$ cat src/rtl/mdio_master.sv
// mdio_master: MDIO management master (Clause 22 / Clause 45).
//
// Takes one register request at a time over a valid/ready handshake. It
// serialises the frame on MDC/MDIO as preamble, ST, OP, PHYAD/PRTAD,
// REGAD/DEVAD, TA and 16 data bits, MSB first. It then returns a one-cycle
// response carrying read data and a turnaround error flag. The MDIO tristate
// buffer lives at board top level, so the pin is exposed as o/oe/i.
//
// Parameters:
//   CLK_DIV  sys0_clk cycles per MDC half-period (1..255)
//   PRE_LEN  preamble '1' bits before ST (0..32)
//
// Optional build macro:
//   MDIO_PRE_SUPPRESS_EN  adds input pre_suppress. When it is high at accept,
//                         the frame is sent without a preamble.
//
// Ports:
//   sys0_clk, sys0_rst      clock, synchronous active-high reset
//   req_valid/req_ready     request handshake (ready only while idle)
//   req_c45, req_op         frame type and OP field (OP MSB=1 means read)
//   req_phyad, req_regad    PHYAD/PRTAD and REGAD/DEVAD
//   req_data                write data or C45 address
//   rsp_valid               one-cycle pulse at the end of every frame
//   rsp_data, rsp_err       read data and bad-turnaround flag (held)
//   mdio_mdc                management clock
//   mdio_mdd_o/_oe/_i       MDIO pad output, output enable, input
module mdio_master #(
  parameter int CLK_DIV = 25,
  parameter int PRE_LEN = 32
) (
  input  logic        sys0_clk,
  input  logic        sys0_rst,
`ifdef MDIO_PRE_SUPPRESS_EN
  input  logic        pre_suppress,
`endif
  input  logic        req_valid,
  output logic        req_ready,
  input  logic        req_c45,
  input  logic [1:0]  req_op,
  input  logic [4:0]  req_phyad,
  input  logic [4:0]  req_regad,
  input  logic [15:0] req_data,
  output logic        rsp_valid,
  output logic [15:0] rsp_data,
  output logic        rsp_err,
  output logic        mdio_mdc,
  output logic        mdio_mdd_o,
  output logic        mdio_mdd_oe,
  input  logic        mdio_mdd_i
);

  typedef enum logic [1:0] {IDLE, PRE, FRAME, DONE} state_e;

  localparam logic [7:0] DIV_LAST = 8'(CLK_DIV - 1);
  localparam logic [5:0] PRE_BITS = 6'(PRE_LEN);

  state_e      state_q, state_d;
  logic [7:0]  div_q, div_d;
  logic [5:0]  bit_q, bit_d;
  logic [5:0]  pre_n_q, pre_n_d;
  logic        rd_q, rd_d;
  logic [31:0] frame_q, frame_d;
  logic [15:0] rx_q, rx_d;
  logic        ta_q, ta_d;
  logic        mdc_q, mdc_d;
  logic        mdo_q, mdo_d;
  logic        oe_q, oe_d;
  logic        ready_q, ready_d;
  logic        rsp_valid_q, rsp_valid_d;
  logic [15:0] rsp_data_q, rsp_data_d;
  logic        rsp_err_q, rsp_err_d;

  logic        accept;
  logic        half_end;
  logic        rise;
  logic        fall;
  logic [5:0]  bit_nxt;
  logic [5:0]  pre_sel;
  logic [5:0]  ta1_idx;
  logic [5:0]  ta2_idx;
  logic [5:0]  last_idx;
  logic [31:0] frame_in;

`ifdef MDIO_PRE_SUPPRESS_EN
  assign pre_sel = pre_suppress ? 6'd0 : PRE_BITS;
`else
  assign pre_sel = PRE_BITS;
`endif

  assign accept   = req_valid && ready_q;
  assign half_end = (div_q == DIV_LAST);
  // MDC toggles at the end of each half-period; the level before the toggle
  // tells which edge is about to happen.
  assign rise     = half_end && !mdc_q;
  assign fall     = half_end && mdc_q;
  assign bit_nxt  = bit_q + 6'd1;
  // The bit counter runs across preamble and frame, so frame-relative
  // positions are offset by this frame's preamble length.
  assign ta1_idx  = pre_n_q + 6'd14;
  assign ta2_idx  = pre_n_q + 6'd15;
  assign last_idx = pre_n_q + 6'd31;
  // The TA field is always loaded as 10. On reads it is never seen on the
  // wire, because the output enable is already off by then.
  assign frame_in = {(req_c45 ? 2'b00 : 2'b01), req_op, req_phyad, req_regad,
                     2'b10, req_data};

  always_comb begin
    state_d     = state_q;
    div_d       = div_q;
    bit_d       = bit_q;
    pre_n_d     = pre_n_q;
    rd_d        = rd_q;
    frame_d     = frame_q;
    rx_d        = rx_q;
    ta_d        = ta_q;
    mdc_d       = mdc_q;
    mdo_d       = mdo_q;
    oe_d        = oe_q;
    rsp_valid_d = 1'b0;
    rsp_data_d  = rsp_data_q;
    rsp_err_d   = rsp_err_q;

    unique case (state_q)
      IDLE: begin
        if (accept) begin
          pre_n_d = pre_sel;
          rd_d    = req_op[1];
          frame_d = frame_in;
          div_d   = 8'd0;
          bit_d   = 6'd0;
          mdc_d   = 1'b0;
          oe_d    = 1'b1;
          if (pre_sel == 6'd0) begin
            state_d = FRAME;
            mdo_d   = frame_in[31];
          end else begin
            state_d = PRE;
            mdo_d   = 1'b1;
          end
        end
      end

      PRE, FRAME: begin
        if (half_end) begin
          div_d = 8'd0;
          mdc_d = ~mdc_q;
        end else begin
          div_d = div_q + 8'd1;
        end

        // PHY data is captured as MDC goes high: TA2 first, then 16 data bits.
        if (rise && (state_q == FRAME) && rd_q) begin
          if (bit_q == ta2_idx) begin
            ta_d = mdio_mdd_i;
          end else if (bit_q > ta2_idx) begin
            rx_d = {rx_q[14:0], mdio_mdd_i};
          end
        end

        // New bits are launched only as MDC falls.
        if (fall) begin
          if (state_q == PRE) begin
            bit_d = bit_nxt;
            if (bit_q == pre_n_q - 6'd1) begin
              state_d = FRAME;
              mdo_d   = frame_q[31];
            end
          end else if (bit_q == last_idx) begin
            state_d     = DONE;
            mdc_d       = 1'b0;
            oe_d        = 1'b0;
            mdo_d       = 1'b1;
            rsp_valid_d = 1'b1;
            rsp_data_d  = rd_q ? rx_q : 16'h0000;
            rsp_err_d   = rd_q & ta_q;
          end else begin
            bit_d   = bit_nxt;
            frame_d = {frame_q[30:0], 1'b0};
            mdo_d   = frame_q[30];
            if (rd_q && (bit_nxt >= ta1_idx)) begin
              oe_d = 1'b0;
            end
          end
        end
      end

      DONE: begin
        state_d = IDLE;
      end

      default: begin
        state_d = IDLE;
      end
    endcase

    ready_d = (state_d == IDLE);
  end

  always_ff @(posedge sys0_clk) begin
    if (sys0_rst) begin
      state_q     <= IDLE;
      div_q       <= 8'd0;
      bit_q       <= 6'd0;
      mdc_q       <= 1'b0;
      mdo_q       <= 1'b1;
      oe_q        <= 1'b0;
      ready_q     <= 1'b0;
      rsp_valid_q <= 1'b0;
      rsp_data_q  <= 16'h0000;
      rsp_err_q   <= 1'b0;
    end else begin
      state_q     <= state_d;
      div_q       <= div_d;
      bit_q       <= bit_d;
      mdc_q       <= mdc_d;
      mdo_q       <= mdo_d;
      oe_q        <= oe_d;
      ready_q     <= ready_d;
      rsp_valid_q <= rsp_valid_d;
      rsp_data_q  <= rsp_data_d;
      rsp_err_q   <= rsp_err_d;
    end
  end

  // Frame payload and capture registers: always rewritten before use.
  always_ff @(posedge sys0_clk) begin
    pre_n_q <= pre_n_d;
    rd_q    <= rd_d;
    frame_q <= frame_d;
    rx_q    <= rx_d;
    ta_q    <= ta_d;
  end

  assign req_ready   = ready_q;
  assign rsp_valid   = rsp_valid_q;
  assign rsp_data    = rsp_data_q;
  assign rsp_err     = rsp_err_q;
  assign mdio_mdc    = mdc_q;
  assign mdio_mdd_o  = mdo_q;
  assign mdio_mdd_oe = oe_q;

endmodule

$ cat config.mk
export PLATFORM = ihp-sg13g2
export DESIGN_NAME = mdio_master
export DESIGN_NICKNAME = d
export VERILOG_FILES = /design/src/rtl/mdio_master.sv
export SDC_FILE = /design/constraint.sdc
export NUM_CORES = 1
export LEC_CHECK = 0
export ABC_AREA = 1
export ABC_CLOCK_PERIOD_IN_PS = 2000
export BUFFER_PORTS_ARGS = -buffer_cell sg13g2_buf_2
export CAP_MARGIN = 25
export CORE_MARGIN = 25
export CORE_UTILIZATION = 47
export DETAILED_ROUTE_END_ITERATION = 16
export PLACE_DENSITY = 0.65
export SLEW_MARGIN = 5
export SYNTH_ARGS = -nofsm -noshare
export SYNTH_HDL_FRONTEND = slang
export SYNTH_SLANG_ARGS = --single-unit
$ cat constraint.sdc
create_clock -name sys0_clk -period 2 [get_ports sys0_clk]
set_input_delay 0.3 -clock sys0_clk [delete_from_list [all_inputs] [get_ports sys0_clk]]
set_output_delay 0.3 -clock sys0_clk [all_outputs]
set_load 0.01 [all_outputs]
$ cat ihp-sg13g2_excerpts/config.mk
# Excerpt of ihp-sg13g2/config.mk
# A value set with ?= is a default, which the design's own settings replace.
export DONT_USE_CELLS += \
sg13g2_lgcp_1 \
sg13g2_sighold \
sg13g2_slgcp_1 \
sg13g2_dfrbp_2
export MIN_ROUTING_LAYER    ?= Metal2
export MAX_ROUTING_LAYER    ?= Metal5
$ cat ihp-sg13g2_excerpts/tech.lef
# Excerpt of ihp-sg13g2/lef/sg13g2_tech.lef
LAYER Metal2
  TYPE ROUTING ;
  DIRECTION VERTICAL ;
  PITCH 0.48 ;
  WIDTH 0.20 ;
END Metal2
LAYER Metal3
  TYPE ROUTING ;
  DIRECTION HORIZONTAL ;
  PITCH 0.42 ;
  WIDTH 0.20 ;
END Metal3
LAYER Metal4
  TYPE ROUTING ;
  DIRECTION VERTICAL ;
  PITCH 0.48 ;
  WIDTH 0.20 ;
END Metal4
LAYER Metal5
  TYPE ROUTING ;
  DIRECTION HORIZONTAL ;
  PITCH 0.42 ;
  WIDTH 0.20 ;
END Metal5
# Excerpt of ihp-sg13g2/lef/sg13g2_stdcell.lef
SITE CoreSite
  CLASS CORE ;
  SIZE 0.48 BY 3.78 ;
END CoreSite
$ cat ihp-sg13g2_excerpts/setRC.tcl
# Excerpt of ihp-sg13g2/setRC.tcl
# Resistance in kohm and capacitance in pF, per um of wire. Final timing uses extracted values instead.
set_layer_rc -layer Metal2 -resistance 2.53519E-03 -capacitance 1.69121E-04
set_layer_rc -layer Metal3 -resistance 1.54329E-03 -capacitance 1.82832E-04
set_layer_rc -layer Metal4 -resistance 6.31424E-04 -capacitance 1.66454E-04
set_layer_rc -layer Metal5 -resistance 6.84051E-04 -capacitance 8.57431E-05
set_wire_rc -signal -resistance 2.07259E-03 -capacitance 1.73072E-04
set_wire_rc -clock -resistance 2.48603E-03 -capacitance 1.44812E-04
$ cat ihp-sg13g2_excerpts/cells.lib
/* Parts of the Liberty data used for synthesis and timing (excerpt, values as in the source). It
   holds, for a selection of cell families, the type with the most total area after synthesis of run
   1. It also covers part of the worst setup path after synthesis of run 1. Delay tables are given
   for some arcs of that path, cut to the rows and columns near its slews and loads. Where several
   tables fit an arc's edges, the slowest sets its delay; tables that set no delay on this path are
   left out. Further tables are examples, with their first few index points only. Everything else is
   left out. */
/* ihp-sg13g2/lib/sg13g2_stdcell_typ_1p20V_25C.lib */
library (sg13g2_stdcell_typ_1p20V_25C) {
  delay_model : table_lookup;
  capacitive_load_unit (1,pf);
  leakage_power_unit : "1pW";
  time_unit : "1ns";
  voltage_unit : "1V";
  nom_temperature : 25;
  nom_voltage : 1.2;
  operating_conditions (sg13g2_stdcell_typ_1p20V_25C) {
    process : 1;
    temperature : 25;
    voltage : 1.2;
  }
  lu_table_template (TIMING_DELAY_7x7ds1) {
    variable_1 : input_net_transition;
    variable_2 : total_output_net_capacitance;
  }
  power_lut_template (passive_POWER_7x1ds1) {
    variable_1 : input_transition_time;
  }
  cell (sg13g2_buf_8) {
    area : 23.5872;
    pin (X) {
      direction : "output";
      function : "A";
      timing () {
        related_pin : "A";
        timing_sense : positive_unate;
        timing_type : combinational;
        cell_rise (TIMING_DELAY_7x7ds1) {
          index_1 ("0.0186, 0.0966, 0.174");
          index_2 ("0.001, 0.1872");
          values ( \
            "0.0558704, 0.128711", \
            "0.0936785, 0.167695", \
            "0.118276, 0.194256" \
          );
        }
      }
    }
    pin (A) {
      direction : "input";
      capacitance : 0.00856578;
    }
  }
  cell (sg13g2_dfrbpq_1) {
    area : 48.9888;
    cell_leakage_power : 510.516;
    pin (Q) {
      direction : "output";
      function : "IQ";
    }
    pin (CLK) {
      direction : "input";
      capacitance : 0.00276968;
      internal_power () {
        rise_power (passive_POWER_7x1ds1) {
          index_1 ("0.0186, 0.0966, 0.174");
          values ( \
            "0.0110468, 0.0106605, 0.0106869" \
          );
        }
      }
    }
    pin (D) {
      direction : "input";
      capacitance : 0.00141962;
    }
    pin (RESET_B) {
      direction : "input";
      capacitance : 0.00508666;
    }
    ff (IQ,IQN) {
      clear : "RESET_B'";
      clocked_on : "CLK";
      next_state : "D";
    }
  }
  cell (sg13g2_inv_1) {
    area : 5.4432;
    cell_leakage_power : 63.0032;
    pin (Y) {
      direction : "output";
      function : "!(A)";
    }
    pin (A) {
      direction : "input";
      capacitance : 0.00286745;
    }
  }
  cell (sg13g2_mux2_1) {
    area : 18.144;
    cell_leakage_power : 246.339;
    pin (X) {
      direction : "output";
      function : "(!S*A0)+(S*A1)";
    }
    pin (A0) {
      direction : "input";
      capacitance : 0.00278055;
    }
    pin (A1) {
      direction : "input";
      capacitance : 0.00288461;
    }
    pin (S) {
      direction : "input";
      capacitance : 0.00505031;
    }
  }
  cell (sg13g2_nand2_1) {
    area : 7.2576;
    cell_leakage_power : 81.2456;
    pin (Y) {
      direction : "output";
      function : "!(A*B)";
    }
    pin (A) {
      direction : "input";
      capacitance : 0.00288593;
    }
    pin (B) {
      direction : "input";
      capacitance : 0.00297812;
    }
  }
  cell (sg13g2_nand3_1) {
    area : 9.072;
    pin (Y) {
      direction : "output";
      function : "!(A*B*C)";
      timing () {
        related_pin : "B";
        timing_sense : negative_unate;
        timing_type : combinational;
        cell_fall (TIMING_DELAY_7x7ds1) {
          index_1 ("0.0186, 0.0966");
          index_2 ("0.001, 0.0234");
          values ( \
            "0.0533148, 0.188643", \
            "0.0793009, 0.223065" \
          );
        }
      }
    }
    pin (A) {
      direction : "input";
      capacitance : 0.00287977;
    }
    pin (B) {
      direction : "input";
      capacitance : 0.00300949;
    }
    pin (C) {
      direction : "input";
      capacitance : 0.00297917;
    }
  }
  cell (sg13g2_nor2_2) {
    area : 10.8864;
    pin (Y) {
      direction : "output";
      function : "!(A+B)";
      timing () {
        related_pin : "B";
        timing_sense : negative_unate;
        timing_type : combinational;
        cell_rise (TIMING_DELAY_7x7ds1) {
          index_1 ("0.0186, 0.0966, 0.174, 0.3294");
          index_2 ("0.001, 0.0234");
          values ( \
            "0.0310609, 0.0993172", \
            "0.0515849, 0.133242", \
            "0.062146, 0.161613", \
            "0.0767924, 0.204997" \
          );
        }
      }
    }
    pin (A) {
      direction : "input";
      capacitance : 0.00580332;
    }
    pin (B) {
      direction : "input";
      capacitance : 0.00560432;
    }
  }
  cell (sg13g2_o21ai_1) {
    area : 9.072;
    cell_leakage_power : 126.64;
    pin (Y) {
      direction : "output";
      function : "!((A1+A2)*B1)";
      timing () {
        related_pin : "B1";
        timing_sense : negative_unate;
        timing_type : combinational;
        when : "(!A1 * A2)";
        cell_rise (TIMING_DELAY_7x7ds1) {
          index_1 ("0.0186, 0.0966");
          index_2 ("0.001, 0.0234");
          values ( \
            "0.0262113, 0.103863", \
            "0.049992, 0.147256" \
          );
        }
      }
    }
    pin (A1) {
      direction : "input";
      capacitance : 0.00337155;
    }
    pin (A2) {
      direction : "input";
      capacitance : 0.0033406;
    }
    pin (B1) {
      direction : "input";
      capacitance : 0.00320963;
    }
  }
}
# The excerpt's cells in the synthesized netlist of run 1
# synth_cells_by_type
lib_cell,count,total_area_um2
dfrbpq_1,88,4311.0
o21ai_1,83,753.0
nand2_1,79,573.4
mux2_1,17,308.4
nand3_1,31,281.2
inv_1,48,261.3
buf_8,4,94.3
nor2_2,7,76.2
types not in the excerpt (22),126,1338.9
all cells,483,7997.8

# Cell delays on the worst setup path before layout of run 1
# OpenSTA, ideal clock, no wires.
# synth_launch
kind,in2reg
port_arrival_ns,0.3000
# synth_arcs
lib_cell,pins,edge_in_out,input_transition_ns,output_load_pF,cell_delay_ns,out_arrival_ns
nand3_1,B to Y,rise to fall,0.0000,0.0106,0.1043,0.4043
nor2_2,B to Y,fall to rise,0.1118,0.0123,0.0967,0.5010
inv_1,A to Y,rise to fall,0.0825,0.0200,0.0984,0.5994
nand2_2,B to Y,fall to rise,0.0767,0.0148,0.0667,0.6660
and2_1,A to X,rise to rise,0.0621,0.0087,0.1081,0.7742
buf_8,A to X,rise to rise,0.0496,0.0811,0.1024,0.8766
buf_16,A to X,rise to rise,0.0541,0.0568,0.0842,0.9608
nand2_2,A to Y,rise to fall,0.0295,0.0031,0.0355,0.9963
o21ai_1,B1 to Y,fall to rise,0.0317,0.0014,0.0317,1.0280
# synth_path_end
arrival_time_ns,1.0280
required_time_ns,1.8737
path_slack_ns,0.8457

==> results of run 1 <==
[final timing paths]
check	start	end	slack, ns	cells after the start
setup reg to reg	div_q[0]$_SDFFE_PP0P_	frame_q[29]$_DFFE_PP_	0.24	11
hold reg to reg	rsp_data[8]$_SDFFE_PP0P_	rsp_data[8]$_SDFFE_PP0P_	0.30	2
hold / removal	req_data[0]	frame_q[0]$_SDFFCE_PP0P_	0.15	3
setup / recovery	div_q[0]$_SDFFE_PP0P_	frame_q[29]$_DFFE_PP_	0.24	11
[registers in the layout (all words and copies together) (netlist names)]
register / cells
rd_q: 1
mdio_mdd_o: 1
mdio_mdc: 1
frame_q: 32
mdio_mdd_oe: 1
state_q: 2
ta_q: 1
rsp_data: 16
rsp_err: 1
div_q: 8
bit_q: 6
rsp_valid: 1
rx_q: 16
req_ready: 1
[per-stage QoR]
step | utilization, % | instances | hold WS [ns] | power [uW] | area [um^2]
finish | 56.94 | 661 | 0.1459 | 4036 | 9484
detailed placement | 54.32 | 636 | 0.2877 | 3000 | 9048
CTS | 56.94 | 661 | 0.1335 | 4074 | 9484
global placement | 54.28 | 635 | 0.2883 | 2989 | 9041
floorplan | - | 570 | 0.2741 | 2917 | 8629
global route | 56.94 | 661 | 0.1357 | 4199 | 9484
[cell type report]
cell class	instances	area [um^2]
Timing Repair Buffer	90	816.5
Sequential cell	88	4311
Clock buffer	17	391.9
Inverter	53	301.2
Tie cell	88	638.7
Fill cell	941	7172
Clock inverter	8	43.55
Multi-Input combinational cell	317	2981
[layer usage]
metal / vias up / GRT usage (%) / part of all wire [%]
Metal5: - / 0 / 0
Metal2: 1442 / 14.27 / 57
Metal4: 0 / 0 / 1.0
Metal3: 33 / 8.281 / 42
Metal1: 1911 / - / -
[tightest hold or removal path, stage by stage]
cell and delay [ns]:
buf_2 0.06, nand3_1 0.04, o21ai_1 0.04
[power by group]
part / total [uW] / switching (uW) / internal (uW)
sequential: 2640 / 38.5 / 2600
clock: 1060 / 445 / 615
combinational: 334 / 210 / 124
[cell families after synthesis]
group           share of synthesized area, %
simple gates                           21.05
compound gates                         11.82
other cells                          0.09075
buf+inv                                8.734
mux                                    3.857
xor+xnor                              0.5445
flops                                  53.90
[cell usage in the layout, fill, tap and decap left out, types with 7 or more instances in the layout]
master     n
nand3_1   31
tiehi     88
a21oi_1   16
mux2_1    17
buf_1     30
nor2_1    18
buf_8     19
nor2_2     7
buf_2     55
nand2_2   33
nand2_1   79
inv_1     56
dfrbpq_1  88
o21ai_1   83
==> reports/metrics.cfg, run 1 <==
[status]
status = finished with violations
violations = max-fanout violations

[clocking]
clkLatencyLatePin_ns = 0.33
clk_pin_slew_ns = 0.04
clock-sinks = 88
cts_root_buf = buf_4
numCtsBuffers = 17
cts_setup_buffers = 0
cts_buffer_depth = 2
htree_levels = 4
cts-resized-gates = 0
ctsHoldBuffers = 0
cts_tree = built

[cells_and_area]
n_antenna_cell = 0
nNetsFinal = 688
layout-drive-gt1-share_pct = 18.76
area_growth_pct = 18.58

[setup_path]
critPathKind = register to register
crit_required_ns = 2.20
cp_cell_sequence = nor2_2 -> nand2_1 -> nor2_2 -> nand3_1 -> nand2_2 -> and2_1 -> buf_8 -> buf_1 -> buf_1 -> nand2_2 -> o21ai_1
endpoint_kind = register
max_stage_delay_ns = 0.24
critPathArrivalTime_ns = 1.96
critPathSlowestCell = and2_1
cp_top_family = simple AND/OR/NAND/NOR gates
critPathLaunchType = register
critPathMaxFanout = 8
critPathBufInv = 3

[timing]
setup_viol = 0
finalHoldViolations = 0
tightest_slew_ns = 0.3380
slew_viol_final = 0
setup_tns_ns = 0
finalCriticalPeriod_ns = 1.765
skew_ns = 0.005421
max_freq_mhz = 566.7
layout_setup_ws_ns = 0.2355
slew_headroom_pct = 86.52
drv_fanout = 1
fin_crit_sh_pct = 88.23
rsz0062_at_grt = no

[floorplan]
die_w_um = 180.5
ioPinCount = 55
die-area_um2 = 32560
num_tap_cells = 0
dieHeight_um = 180.5
core-area_um2 = 16660
rows = 34
start_util_pct = 48.02

[logic_synthesis]
synth_flop_cell = dfrbpq_1
synth_cell_type_count = 30
yosys.area.top_type = dfrbpq_1
syn_avg_cell_area_um2 = 16.56
synth_area_um2 = 7998
yosysWarningCount = 1
synth.cells.most_frequent = dfrbpq_1 (88), o21ai_1 (83), nand2_1 (79)
synthCells = 483
yosys.area.top_type_share_pct = 53.90
yosysMostFrequentCell = dfrbpq_1
ys_ff_latch = 88
seq_area_frac_synth_pct = 53.90
netlist_top_cells_area = dfrbpq_1 (54%), o21ai_1 (9.4%), nand2_1 (7.2%), nand2_2 (4.5%), mux2_1 (3.9%)

[detailed_routing]
dr_wl_metal4_um = 132
wire_per_inst_um = 19.43
initialDrtViolationCount = 176
via_per_inst = 5.123
ant_nets = 0
vias = 3386
metal3_length_um = 5352
routed_wl_um = 12850
drc = 0
wl_metal2_um = 7360
dr.pass1.iters = 4

[job]
drv_cap = 0

[placed_design]
dp_hpwl_um = 10160
place_ws_ns = 0.1676
place.gp.congestion = 0.4690
portBuffers = 54

[pwr]
ir_worst_vdd_mv = 4.898
p_per_area_nw_per_um2 = 425.5
p_leak_uw = 0.4875

[global_route]
gr-total-overflow = 0
grt_pass1_vias = 3502
grt_usage_pct = 5.470
grt_max_degree = 17
antenna_found_initial = 0
grt_pass1_wl_um = 21130

[min_path]
hold_class = input pin to register

Power figures use the tool's default switching activity.
==> run 2, diff against run 1 <==
--- a/config.mk
+++ b/config.mk
@@ -9,10 +9,13 @@
 export ABC_CLOCK_PERIOD_IN_PS = 2000
 export BUFFER_PORTS_ARGS = -buffer_cell sg13g2_buf_2
 export CAP_MARGIN = 25
+export CELL_PAD_IN_SITES_DETAIL_PLACEMENT = 1
+export CELL_PAD_IN_SITES_GLOBAL_PLACEMENT = 1
 export CORE_MARGIN = 25
 export CORE_UTILIZATION = 47
+export CTS_CLUSTER_DIAMETER = 200
 export DETAILED_ROUTE_END_ITERATION = 16
-export PLACE_DENSITY = 0.65
+export PLACE_DENSITY = 0.79
 export SLEW_MARGIN = 5
 export SYNTH_ARGS = -nofsm -noshare
 export SYNTH_HDL_FRONTEND = slang
==> run 2 against run 1 <==
The run still ends with max-fanout violations unresolved. Global-route usage increased by 0.81 points. Non-clock buffer count increased by 4. Core utilization decreased by 0.22 points. Combinational power increased by 1%. Die area unchanged. Final area decreased by 0.38%. Critical path depth decreased by 3. Sequential power about the same. Fmax increased by 10%. Hold slack got worse by 0.0057 ns. Clock-buffer cell count unchanged.
==> reports/metrics.cfg, run 2 (synthesized netlist as in run 1, its figures left out) <==
[setup_path]
reg2reg_slack_ns = 0.40
critPathLaunch = bit_q[0]$_SDFFE_PP0P_
rr_endpoint = rsp_data[5]$_SDFFE_PP0P_
reg2reg_depth = 8
r2r-start = bit_q[0]$_SDFFE_PP0P_
cp_cell_sequence = nand2_2 -> nor2_2 -> nand3_1 -> nor2_1 -> nand3_1 -> buf_1 -> nand3_1 -> o21ai_1
crit_required_ns = 2.21
critPathKind = register to register
crit_top_cell = nand3_1
critPathBufInv = 1
critPathLaunchType = register
endpoint_kind = register
max_stage_delay_ns = 0.33
critPathMaxFanout = 7
cp_top_family = simple AND/OR/NAND/NOR gates
critPathArrivalTime_ns = 1.81
critPathSlowestCell = nand3_1

[detailed_routing]
dr_wl_metal4_um = 161
dr.pass1.iters = 4
wl_metal2_um = 8847
drc = 0
wire_per_inst_um = 22.04
initialDrtViolationCount = 127
ant_nets = 0
metal3_length_um = 5634
vias = 3412
routed_wl_um = 14660
via_per_inst = 5.131

[timing]
finalHoldViolations = 0
slew_headroom_pct = 86.26
setup_tns_ns = 0
drv_fanout = 1
layout_setup_ws_ns = 0.4007
setup_viol = 0
whs_ns = 0.1402
tightest_slew_ns = 0.3445
max_freq_mhz = 625.3
slew_viol_final = 0
rsz0062_at_grt = no
fin_crit_sh_pct = 79.96
finalCriticalPeriod_ns = 1.599
skew_ns = 0.006934

[cells_and_area]
final_cell_mix = dfrbpq_1 (88), tiehi (88), o21ai_1 (83)
area_growth_pct = 18.13
layout-drive-gt1-share_pct = 17.74
regMostFlops = frame_q
nNetsFinal = 692
fillerInstances = 1175
n_antenna_cell = 0
largest_reg_flops = 32

[floorplan]
start_util_pct = 48.02
ioPinCount = 55
rows = 34
core-area_um2 = 16660
die-area_um2 = 32560
dieHeight_um = 180.5
die_w_um = 180.5
num_tap_cells = 0

[clocking]
cts-resized-gates = 0
cts_buffer_depth = 2
clk_pin_slew_ns = 0.03
clkLatencyLatePin_ns = 0.34
htree_levels = 4
clock-sinks = 88
ctsHoldBuffers = 0
cts_root_buf = buf_4
cts_setup_buffers = 0
cts_tree = built
numCtsBuffers = 17

[min_path]
hold_class = input pin to register
min_path_cells = 2
min_to = bit_q[2]$_SDFFE_PP0P_
hold_start = sys0_rst

[placed_design]
place_ws_ns = 0.3609
portBuffers = 54
dp_hpwl_um = 11690
place.gp.congestion = 0.4666

[job]
drv_cap = 0

[global_route]
gr-total-overflow = 0
grt_pass1_vias = 3789
grt_usage_pct = 6.281
grt_pass1_wl_um = 24010
antenna_found_initial = 0
grt_max_degree = 17

[pwr]
ir_worst_vdd_mv = 6.532
p_leak_uw = 0.4213
p_per_area_nw_per_um2 = 428.1

[status]
violations = max-fanout violations
status = finished with violations

run 2: cell types whose count changed in the layout (fill, tap and decap cells not counted):
cell / delta
buf_1: +10
buf_2: -1
buf_4: -2
buf_8: -3
run 2: worst max-delay path by stage:
| stage | end | slack [ns] | depth (start not counted) |
|---|---|---|---|
| after global placement | frame_q[19]$_DFFE_PP_ | 0.46 | 10 |
| after detailed placement | frame_q[20]$_DFFE_PP_ | 0.36 | 10 |
| after CTS | rsp_data[5]$_SDFFE_PP0P_ | 0.40 | 8 |
| after global routing | rsp_data[5]$_SDFFE_PP0P_ | 0.21 | 8 |
| final | rsp_data[5]$_SDFFE_PP0P_ | 0.40 | 8 |
| after floorplan | frame_q[10]$_DFFE_PP_ | 0.85 | 9 |
run 2: through the flow:
step | std cells | util (%) | instance area [um^2] | total power, uW
5_1_grt | 665 | 56.72 | 9448 | 4214
6_report | 665 | 56.72 | 9448 | 4045
3_3_place_gp | 640 | 54.11 | 9012 | 2985
3_5_place_dp | 640 | 54.11 | 9012 | 3002
2_1_floorplan | 570 | - | 8629 | 2917
4_1_cts | 665 | 56.72 | 9448 | 4085
run 2: routing by layer:
layer   global-route usage, %  vias to the layer above  share of wire [%]
Metal2                  17.09                     1475                 60
Metal5                      0                        -              0.082
Metal3                  8.961                       21                 38
Metal4                      0                        2                1.1
Metal1                      -                     1914                  -
run 2: final cells by class:
class,instances,area (um^2),area share [%]
repair buffers,94,780.2,8.258
clock buffers,17,391.9,4.148
multi-input cells,317,2981,31.55
inverters,53,301.2,3.188
tie cells,88,638.7,6.760
flip-flops and latches,88,4311,45.63
clock inverters,8,43.55,0.4609
run 2: power by group:
group	switching [uW]	total [uW]	internal, uW
logic	222	338	116
clock network	451	1070	615
registers	37.1	2640	2600
